--- src/rtl/led_matrix_pkg.sv ---
// Shared types and helpers for the LED matrix datapath.
// Holds the pixel loader FSM encoding and address-width math.
package led_matrix_pkg;

   typedef enum logic [1:0] {
      IDLE,
      FETCH,
      COMMIT
   } state_t;

   // Framebuffer address = {section, row, column}.
   function automatic int addr_width(
      input int sections,
      input int row_bits,
      input int col_bits
   );
      return $clog2(sections) + row_bits + col_bits;
   endfunction

endpackage

--- src/rtl/pixel_loader.sv ---
// Fetches one pixel column for every panel section from the framebuffer.
// Ports: clk_in/reset; start + row/column request; ram_addr/ram_en/ram_rdata
// framebuffer read port; pixel_out (section 0 in LSBs), busy, done, overrun.
module pixel_loader
   import led_matrix_pkg::*;
#(
   parameter int SECTIONS    = 2,
   parameter int ROW_BITS    = 4,
   parameter int COL_BITS    = 6,
   parameter int PIXEL_WIDTH = 16,
   parameter int RAM_LATENCY = 2,
   parameter int COL_REVERSE = 1
) (
   input  logic                                           clk_in,
   input  logic                                           reset,
   input  logic                                           start,
   input  logic [ROW_BITS-1:0]                            row_address,
   input  logic [COL_BITS-1:0]                            column_address,
   output logic [addr_width(SECTIONS,ROW_BITS,COL_BITS)-1:0] ram_addr,
   output logic                                           ram_en,
   input  logic [PIXEL_WIDTH-1:0]                         ram_rdata,
   output logic [SECTIONS*PIXEL_WIDTH-1:0]                pixel_out,
   output logic                                           busy,
   output logic                                           done,
   output logic                                           overrun
);

   localparam int AW = addr_width(SECTIONS, ROW_BITS, COL_BITS);
   localparam int SB = $clog2(SECTIONS);
   localparam int LW = (RAM_LATENCY > 1) ? $clog2(RAM_LATENCY) : 1;
   localparam int PW = SECTIONS * PIXEL_WIDTH;

   localparam logic [SB-1:0] LAST_SEC = SB'(SECTIONS - 1);
   localparam logic [LW-1:0] LAST_LAT = LW'(RAM_LATENCY - 1);

   function automatic logic [AW-1:0] make_addr(
      input logic [SB-1:0]       s,
      input logic [ROW_BITS-1:0] r,
      input logic [COL_BITS-1:0] c
   );
      return {s, r, (COL_REVERSE != 0) ? ~c : c};
   endfunction

   state_t              state_q, state_d;
   logic [ROW_BITS-1:0] row_q, row_d;
   logic [COL_BITS-1:0] col_q, col_d;
   logic [SB-1:0]       sec_q, sec_d;
   logic [LW-1:0]       lat_q, lat_d;
   logic [PW-1:0]       shadow_q, shadow_d;
   logic [PW-1:0]       pix_d;
   logic [AW-1:0]       addr_d;
   logic                en_d, busy_d, done_d, ovr_d;

   always_ff @(posedge clk_in or posedge reset) begin
      if (reset) begin
         state_q   <= IDLE;
         row_q     <= '0;
         col_q     <= '0;
         sec_q     <= '0;
         lat_q     <= '0;
         shadow_q  <= '0;
         pixel_out <= '0;
         ram_addr  <= '0;
         ram_en    <= 1'b0;
         busy      <= 1'b0;
         done      <= 1'b0;
         overrun   <= 1'b0;
      end else begin
         state_q   <= state_d;
         row_q     <= row_d;
         col_q     <= col_d;
         sec_q     <= sec_d;
         lat_q     <= lat_d;
         shadow_q  <= shadow_d;
         pixel_out <= pix_d;
         ram_addr  <= addr_d;
         ram_en    <= en_d;
         busy      <= busy_d;
         done      <= done_d;
         overrun   <= ovr_d;
      end
   end

   always_comb begin
      state_d  = state_q;
      row_d    = row_q;
      col_d    = col_q;
      sec_d    = sec_q;
      lat_d    = lat_q;
      shadow_d = shadow_q;
      pix_d    = pixel_out;
      addr_d   = ram_addr;
      en_d     = ram_en;
      busy_d   = busy;
      done_d   = 1'b0;
      ovr_d    = 1'b0;
      unique case (state_q)
         IDLE: begin
            if (start) begin
               row_d   = row_address;
               col_d   = column_address;
               sec_d   = '0;
               lat_d   = '0;
               addr_d  = make_addr('0, row_address, column_address);
               en_d    = 1'b1;
               busy_d  = 1'b1;
               state_d = FETCH;
            end
         end
         FETCH: begin
            ovr_d = start;
            if (lat_q == LAST_LAT) begin
               lat_d = '0;
               shadow_d[sec_q*PIXEL_WIDTH +: PIXEL_WIDTH] = ram_rdata;
               // Stop on the last section so the index never wraps.
               if (sec_q == LAST_SEC) begin
                  en_d    = 1'b0;
                  state_d = COMMIT;
               end else begin
                  sec_d  = sec_q + 1'b1;
                  addr_d = make_addr(sec_q + 1'b1, row_q, col_q);
               end
            end else begin
               lat_d = lat_q + 1'b1;
            end
         end
         COMMIT: begin
            ovr_d   = start;
            pix_d   = shadow_q;
            done_d  = 1'b1;
            busy_d  = 1'b0;
            state_d = IDLE;
         end
         default: state_d = IDLE;
      endcase
   end

endmodule

--- config.mk ---
export PLATFORM = asap7
export DESIGN_NAME = pixel_loader
export DESIGN_NICKNAME = d
export VERILOG_FILES = /design/src/rtl/led_matrix_pkg.sv /design/src/rtl/pixel_loader.sv
export SDC_FILE = /design/constraint.sdc
export NUM_CORES = 1
export LEC_CHECK = 0
export ABC_AREA = 0
export BUFFER_PORTS_ARGS = -buffer_cell BUFx2_ASAP7_75t_R
export CAP_MARGIN = 5
export CORE_MARGIN = 2
export CORE_UTILIZATION = 51
export CORNER = TC
export DETAILED_ROUTE_END_ITERATION = 8
export PLACE_DENSITY = 0.77
export REMOVE_ABC_BUFFERS = 1
export SLEW_MARGIN = 15
export SYNTH_ARGS = -nofsm -noshare
export SYNTH_HDL_FRONTEND = slang
export SYNTH_SLANG_ARGS = --single-unit
export TNS_END_PERCENT = 100
--- constraint.sdc ---
# times in ps, capacitances in fF
create_clock -name clk_in -period 270 [get_ports clk_in]
set_input_delay 40.5 -clock clk_in [delete_from_list [all_inputs] [get_ports clk_in]]
set_output_delay 40.5 -clock clk_in [all_outputs]
set_load 2 [all_outputs]
==> flow_summary.ini, run 1 <==
[outcome]
status = complete, no violations

[clock_network]
clk_path_buf_depth = 2
tritoncts = built
cts.sinks = 93
hold_buffers = 29
htreeDepth = 3
cts_root_buffer = BUFx4
path_clk_slew_ps = 26
clk_latency_ps = 63
ctsResizeCount = 0
post-cts-setup-buffers = 0
cts_made_buffers = 9

[detailed_routing]
vias = 4032
vias_per_cell = 6.06
wl_m2_um = 413
drt_drc_violations_left = 0
wl_per_cell_um = 1.71
dr_wl_m4_um = 93
wl_m3_um = 574
highest_layer = M5
drtIter0Drc = 108
drt-pass1-iter-count = 2
ant_nets = 0
routed_wl_um = 1140

[grt]
grt_pass1_wl_um = 1850
grt_max_degree = 66
grt_pass1_vias = 3771
grt.overflow.total = 0
grt_use_total_pct = 6.27

[setup_path]
start_kind = flop
worstPathArrival_ps = 304
crit_slowest_cell = DFFASRHQNx1
cp.buffers_inverters = 2
critPathMaxFanout = 65
cp_common_cell = NAND2x1
critPathKind = reg -> reg
cpLargestDelayFamily = flip-flops
critPathMaxStageDelay_ps = 82
worstPathCellList = NAND2x1, INVx2, BUFx10, NAND2x1, OA21x2
end_kind = flop
critPathRequiredTime_ps = 316

[sta]
finalCritPeriodShare_pct = 95.6
finalSetupTns_ps = 0
drv_slew = 0
slew-limit-headroom_pct = 60.6
fin_skew_ps = 3.93
min_period_ps = 258
hold_viol_final = 0
fmax_mhz = 3870
rsz0062_at_grt = false
tightest_slew_ps = 126
setup_viol = 0
finalWorstSetupSlack_ps = 11.8

[placement]
gp_congestion = 0.552
dpl.hpwl_um = 811
post-place-ws_ps = 24.0
portBuffers = 75

[flow_run]
max_cap_viol_count = 0

[floorplanning]
start_util_pct = 53.2
dieWidth_um = 14.9
die_area_um2 = 222
row_count = 39
num_io_pins = 76
die_y_um = 14.9
core_area_um2 = 114

[logic_synthesis]
synthTopCellsByCount = 93 x DFFASRHQNx1, 63 x INVx1, 60 x OA21x2
synth_ff_type = DFFASRHQNx1
synth-warning-count = 1
ys_async_sr_fraction_pct = 100
ys_seq_elements = 93
yosys-top-cells-area = DFFASRHQNx1 58%, OA21x2 10%, NAND2x1 7.9%, INVx1 4.6%, AO21x1 4.3%
syn_area_um2 = 60.5
synth_top_area_share_pct = 58.3
synth_cell_types = 21
syn_area_per_cell_um2 = 0.156
seq_area_frac_synth_pct = 58.3
yosysTopAreaCell = DFFASRHQNx1
synthCells = 388
synth_most_common_cell = DFFASRHQNx1

[finish]
multiInputGateArea_um2 = 19.5
seqCellArea_um2 = 35.3
num_antenna_cells = 0
layout-drive-gt1-share_pct = 34.1
n_fill_cell = 626
area_growth_pct = 23.2
nNetsFinal = 612

[power_and_ir_drop]
p_seq_share_pct = 42.2
p_sw_share_pct = 35.6
power.switching_w = 0.000709
max-vdd-ir-drop_mv = 10.5
comb_power_share_pct = 45.6
intPower_w = 0.00128
power_frac_clock_pct = 12.3
power.density_mw_per_mm2 = 26700
cellLeakagePower_nw = 47.1

[min_path]
hold_class = in -> reg
[per-layer routing]
layer  vias up  global-route usage [%]
M5           0                    2.84
M7           -                       0
M2        2218                    13.5
M4          56                    1.68
M1        1510                       -
M3         248                    12.6
M6           0                       0
[layout by cell type, fill, tap and decap left out, drive strengths merged]
master	count
AND2	1
AND3	21
AND4	1
AO21	33
AOI21	13
BUF	128
DFFASRHQN	93
INV	67
NAND2	56
NOR2	17
OA21	60
OA211	1
OAI21	1
OR4	2
TIEHI	93
[final cells by class]
cell class,count,area share [%]
multi-input cells,206,26.2
clock buffers,13,2.15
repair buffers,115,11.7
flip-flops and latches,93,47.3
well taps,78,3.05
clock inverters,2,0.215
tie cells,93,5.46
inverters,65,3.91
[metrics by stage]
| step | area, µm² | total power [W] | util, % | std cells | hold slack, ps |
|---|---|---|---|---|---|
| 2_1_floorplan | 61.7 | 0.00154 | - | 457 | 42.6 |
| 3_3_place_gp | 70.7 | 0.00174 | 62.1 | 621 | 52.3 |
| 3_5_place_dp | 70.7 | 0.00176 | 62.1 | 621 | 52.4 |
| 4_1_cts | 74.5 | 0.00200 | 65.5 | 665 | 10.0 |
| 5_1_grt | 74.5 | 0.00207 | 65.5 | 665 | 7.62 |
| 6_report | 74.5 | 0.00199 | 65.5 | 665 | 11.6 |
[state kept, by name, summed over array words and instances, names as in the netlist]
name / flops
pixel_out: 32
shadow_q: 32
ram_addr: 11
col_q: 6
row_q: 4
state_q: 2
busy: 1
done: 1
lat_q: 1
overrun: 1
ram_en: 1
sec_q: 1
[worst paths after layout]
path / from / endpoint / slack, ps / cells after the start
setup / recovery: state_q[0] / pixel_out[30] / 12 / 5
hold / removal: ram_rdata[11] / shadow_q[11] / 12 / 3
setup reg to reg: state_q[0] / pixel_out[30] / 12 / 5
hold reg to reg: ram_en / ram_en / 58 / 1
max in group asynchronous: reset / ram_addr[9] / 157 / 5
min in group asynchronous: reset / pixel_out[23] / 14 / 4
[worst min-delay path, stage by stage]
cell,delay (ps)
BUFx2,15
BUFx2,18
AO21x1,20
[power by group through the flow]
stage               combinational [W]  sequential [W]  clock, W
floorplan                    0.000697        0.000846         0
global placement             0.000892        0.000849         0
detailed placement           0.000904        0.000853         0
CTS                          0.000914        0.000841  0.000247
global route                 0.000958        0.000853  0.000258
finish                       0.000907        0.000839  0.000244
[cells by family (layout without fill, tap and decap cells)]
family | after synthesis | after routing | synth area share, %
AOI/OAI and AO/OA | 108 | 108 | 17.9
and+or+nand+nor | 98 | 98 | 14.4
DFF | 93 | 93 | 58.3
buffers and inverters | 88 | 195 | 9.40
other | 1 | 93 | 0.0723
Power figures use the tool's default switching activity.
==> run 2: changes to the inputs <==
- CORE_ASPECT_RATIO: not set -> 1.5
- CTS_CLUSTER_DIAMETER: not set -> 15
==> flow_summary.ini, run 2 (synthesis gave the netlist of run 1 again) <==
[floorplanning]
core_area_um2 = 114
start_util_pct = 53.1
dieWidth_um = 12.9
row_count = 48
num_io_pins = 76
die_area_um2 = 224
die_y_um = 17.3

[clock_network]
tritoncts = built
cts.sinks = 93
cts_root_buffer = BUFx4
post-cts-setup-buffers = 0
path_clk_slew_ps = 29
htreeDepth = 3
ctsResizeCount = 0
clk_latency_ps = 65
clk_path_buf_depth = 2
cts_made_buffers = 9

[detailed_routing]
drt-pass1-iter-count = 2
ant_nets = 0
drt_drc_violations_left = 0
routed_wl_um = 1130
vias_per_cell = 5.79
drtIter0Drc = 213
wl_per_cell_um = 1.66
vias = 3946

[placement]
placed_cell_area_um2 = 71.3
portBuffers = 75
gp_congestion = 0.542
dpl.hpwl_um = 813

[sta]
fmax_mhz = 3800
setup_viol = 0
rsz0062_at_grt = false
fin_skew_ps = 4.64
min_period_ps = 263
finalCritPeriodShare_pct = 97.4
slew-limit-headroom_pct = 63.9
drv_slew = 0
tightest_slew_ps = 116
hold_viol_final = 0

[setup_path]
r2r_end = ram_addr[7]
reg2reg_from = sec_q
critPathKind = reg -> reg
critPathMaxFanout = 11
worstPathArrival_ps = 320
end_kind = flop
r2r_cells = 4
ff2ff_setup_slack_ps = 7
start_kind = flop
critPathRequiredTime_ps = 327

[grt]
grt_use_total_pct = 6.31
grt.overflow.total = 0
grt_pass1_wl_um = 1880
grt_pass1_vias = 3787
grt_max_degree = 66

[finish]
num_antenna_cells = 0
top_regs = pixel_out x32, shadow_q x32, ram_addr x11
final_cell_mix = 103 x BUFx2, 93 x DFFASRHQNx1, 93 x TIEHIx1
post-route-util_pct = 65.8
layout-drive-gt1-share_pct = 34.0
nNetsFinal = 610
stdcell_area_um2 = 75.0
final_common_cell = BUFx2
area_growth_pct = 24.0

[min_path]
holdPathEnd = overrun
hold_class = in -> reg
hold_path_depth = 4
min_from = start

[power_and_ir_drop]
cellLeakagePower_nw = 47.3
max-vdd-ir-drop_mv = 7.71
power.density_mw_per_mm2 = 26400
power_w = 0.00198

[flow_run]
max_cap_viol_count = 0

[outcome]
status = complete, no violations
-- run 2: cell types whose count changed in the layout (fill, tap and decap cells not counted) --
cell    delta
INVx6      +1
BUFx3      -5
BUFx8      +1
BUFx10     -3
INVx5      +2
BUFx2      -2
BUFx6f     +4
INVx4      +1
-- run 2: through the flow --
stage,hold slack (ps),setup WS [ps],setup TNS [ps],instances
floorplan,42.6,-185,-10855,457
global placement,59.2,21.8,0,638
detailed placement,59.7,19.5,0,638
CTS,7.98,8.39,0,682
global route,6.03,0.640,0,682
finish,8.35,7.00,0,682
-- run 2: area by class of cell --
| cell class | instances | area (µm²) |
|---|---|---|
| well taps | 96 | 2.80 |
| repair buffers | 113 | 8.79 |
| tie cells | 93 | 4.07 |
| clock inverters | 6 | 0.569 |
| fillers | 622 | 39.0 |
| multi-input cells | 206 | 19.5 |
| flip-flops and latches | 93 | 35.3 |
| inverters | 65 | 2.92 |
| clock buffers | 10 | 1.09 |
-- run 2: repair_timing --
item	4_1_cts	5_1_grt
hold buffers	28	0
hold endpoints to repair	84	0
endpoints found under the setup margin	0	2
-- run 2: critical path, cell delays in order, from the launching register on --
cell and delay, ps:
DFFASRHQNx1 75, INVx1 19, OR4x1 77, NAND2x2 61
AOI21x1 20
-- run 2: how the worst max path moves through the flow --
stage                    start           end  slack (ps)  cells after the start
global route             sec_q   ram_addr[8]         0.6                      4
floorplan           state_q[1]  pixel_out[0]        -185                      4
CTS                      sec_q   ram_addr[8]           8                      4
finish                   sec_q   ram_addr[7]           7                      4
global placement         sec_q   ram_addr[7]          22                      4
detailed placement       sec_q   ram_addr[2]          20                      4
-- run 2: report_power, final --
part	internal [W]	switching, W	leakage [nW]
sequential	0.000718	0.000120	17.1
clock	0.0000852	0.000146	2.00
combinational	0.000453	0.000459	28.2
total	0.00126	0.000726	47.3
-- run 2: metal layers --
| layer | global-route usage, % | wire length (µm) | vias to the layer above |
|---|---|---|---|
| M1 | - | - | 1507 |
| M6 | 0 | 0 | 0 |
| M7 | 0 | 0 | - |
| M4 | 2.14 | 103 | 49 |
| M5 | 2.12 | 41 | 0 |
| M2 | 13.7 | 405 | 2184 |
| M3 | 12.9 | 582 | 206 |
==> run 3: changes to the inputs <==
- CORE_UTILIZATION: 51 -> 57
- PLACE_DENSITY: 0.77 -> 0.81
- clock period: 270 -> 260 ps (I/O delays scaled with it)
==> flow_summary.ini, run 3 (synthesis gave the netlist of run 1 again) <==
[flow_run]
max_cap_viol_count = 0

[clock_network]
clk_path_buf_depth = 2
cts_made_buffers = 9
cts_root_buffer = BUFx4
clk_latency_ps = 65
htreeDepth = 3
cts.sinks = 93
path_clk_slew_ps = 27
tritoncts = built
post-cts-setup-buffers = 0
hold_buffers = 28
ctsResizeCount = 0

[outcome]
status = complete, no violations

[floorplanning]
die_area_um2 = 206
row_count = 46
die_y_um = 16.6
num_io_pins = 76
core_area_um2 = 103
start_util_pct = 58.6
dieWidth_um = 12.4

[sta]
hold_viol_final = 0
rsz0062_at_grt = false
min_period_ps = 252
drv_slew = 0
finalSetupTns_ps = 0
slew-limit-headroom_pct = 62.6
finalCritPeriodShare_pct = 96.9
tightest_slew_ps = 120
hold_ws_ps = 9.26
fin_skew_ps = 4.38
fmax_mhz = 3970
setup_viol = 0

[detailed_routing]
drt_drc_violations_left = 0
drtIter0Drc = 129
vias = 3951
drt-pass1-iter-count = 4
vias_per_cell = 5.81
wl_per_cell_um = 1.65
ant_nets = 0
routed_wl_um = 1120

[setup_path]
critPathMaxStageDelay_ps = 75
critPathRequiredTime_ps = 318
worstPathCellList = INVx2, OR4x1, NAND2x2, AOI21x1
startpoint = state_q[1]
reg2reg_from = state_q[1]
cpLargestDelayFamily = simple AND/OR/NAND/NOR gates
critPathMaxFanout = 11
cp.buffers_inverters = 1
end_kind = flop
start_kind = flop
worstPathArrival_ps = 309
crit_slowest_cell = DFFASRHQNx1
critPathKind = reg -> reg

[finish]
area_growth_pct = 24.3
final_common_cell = BUFx2
num_antenna_cells = 0
layout-drive-gt1-share_pct = 34.2
stdcell_area_um2 = 75.2
top_regs = pixel_out x32, shadow_q x32, ram_addr x11
post-route-util_pct = 72.8
fin_cells = 680
nNetsFinal = 612
final_cell_mix = 104 x BUFx2, 93 x DFFASRHQNx1, 93 x TIEHIx1

[grt]
grt.overflow.total = 0
grt_max_degree = 38
grt_use_total_pct = 6.90
grt_pass1_wl_um = 1890
grt_pass1_vias = 3851

[placement]
dp_cells = 636
dpl.hpwl_um = 812
portBuffers = 75
placed_cell_area_um2 = 71.4
gp_congestion = 0.554

[power_and_ir_drop]
max-vdd-ir-drop_mv = 8.37
power.density_mw_per_mm2 = 27500
cellLeakagePower_nw = 47.9

[min_path]
hold_class = in -> async
## run 3: where the power goes
part	switching (W)	internal (W)	leakage, nW	total, W
logic	0.000479	0.000475	28.7	0.000953
registers	0.000125	0.000745	17.1	0.000871
clock network	0.000143	0.000103	2.12	0.000246
## run 3: cell type report
| type | count | area (µm²) |
|---|---|---|
| clock buffers | 12 | 1.37 |
| clock inverters | 4 | 0.365 |
| fillers | 521 | 28.1 |
| inverters | 65 | 2.92 |
| multi-input cells | 206 | 19.5 |
| flip-flops and latches | 93 | 35.3 |
| well taps | 92 | 2.68 |
| tie cells | 93 | 4.07 |
| repair buffers | 115 | 9.03 |
## run 3: final timing paths
check	end	slack [ps]	cells after the start
max reg2reg	ram_addr[3]	8	4
min in group clk_in	shadow_q[3]	9	3
min reg2reg	ram_en	59	1
max	ram_addr[3]	8	4
min	ram_addr[2]	9	3
max in group asynchronous	pixel_out[31]	156	4
## run 3: through the flow
step,worst slack (ps),power (W)
CTS,10.5,0.00208
floorplan,-195,0.00160
global route,3.15,0.00215
global placement,21.5,0.00182
finish,8.11,0.00207
detailed placement,17.3,0.00183
## run 3: worst min-delay path, stage by stage
cell and delay (ps):
BUFx2 15, BUFx2 19, INVx3 40
## run 3: metal layers
layer | wire length (µm) | up-vias | global-route usage, %
M5 | 39 | 0 | 1.94
M7 | 0 | - | 0
M4 | 110 | 49 | 2.72
M2 | 388 | 2172 | 14.8
M1 | - | 1511 | -
M6 | 0 | 0 | 0
M3 | 581 | 219 | 14.3
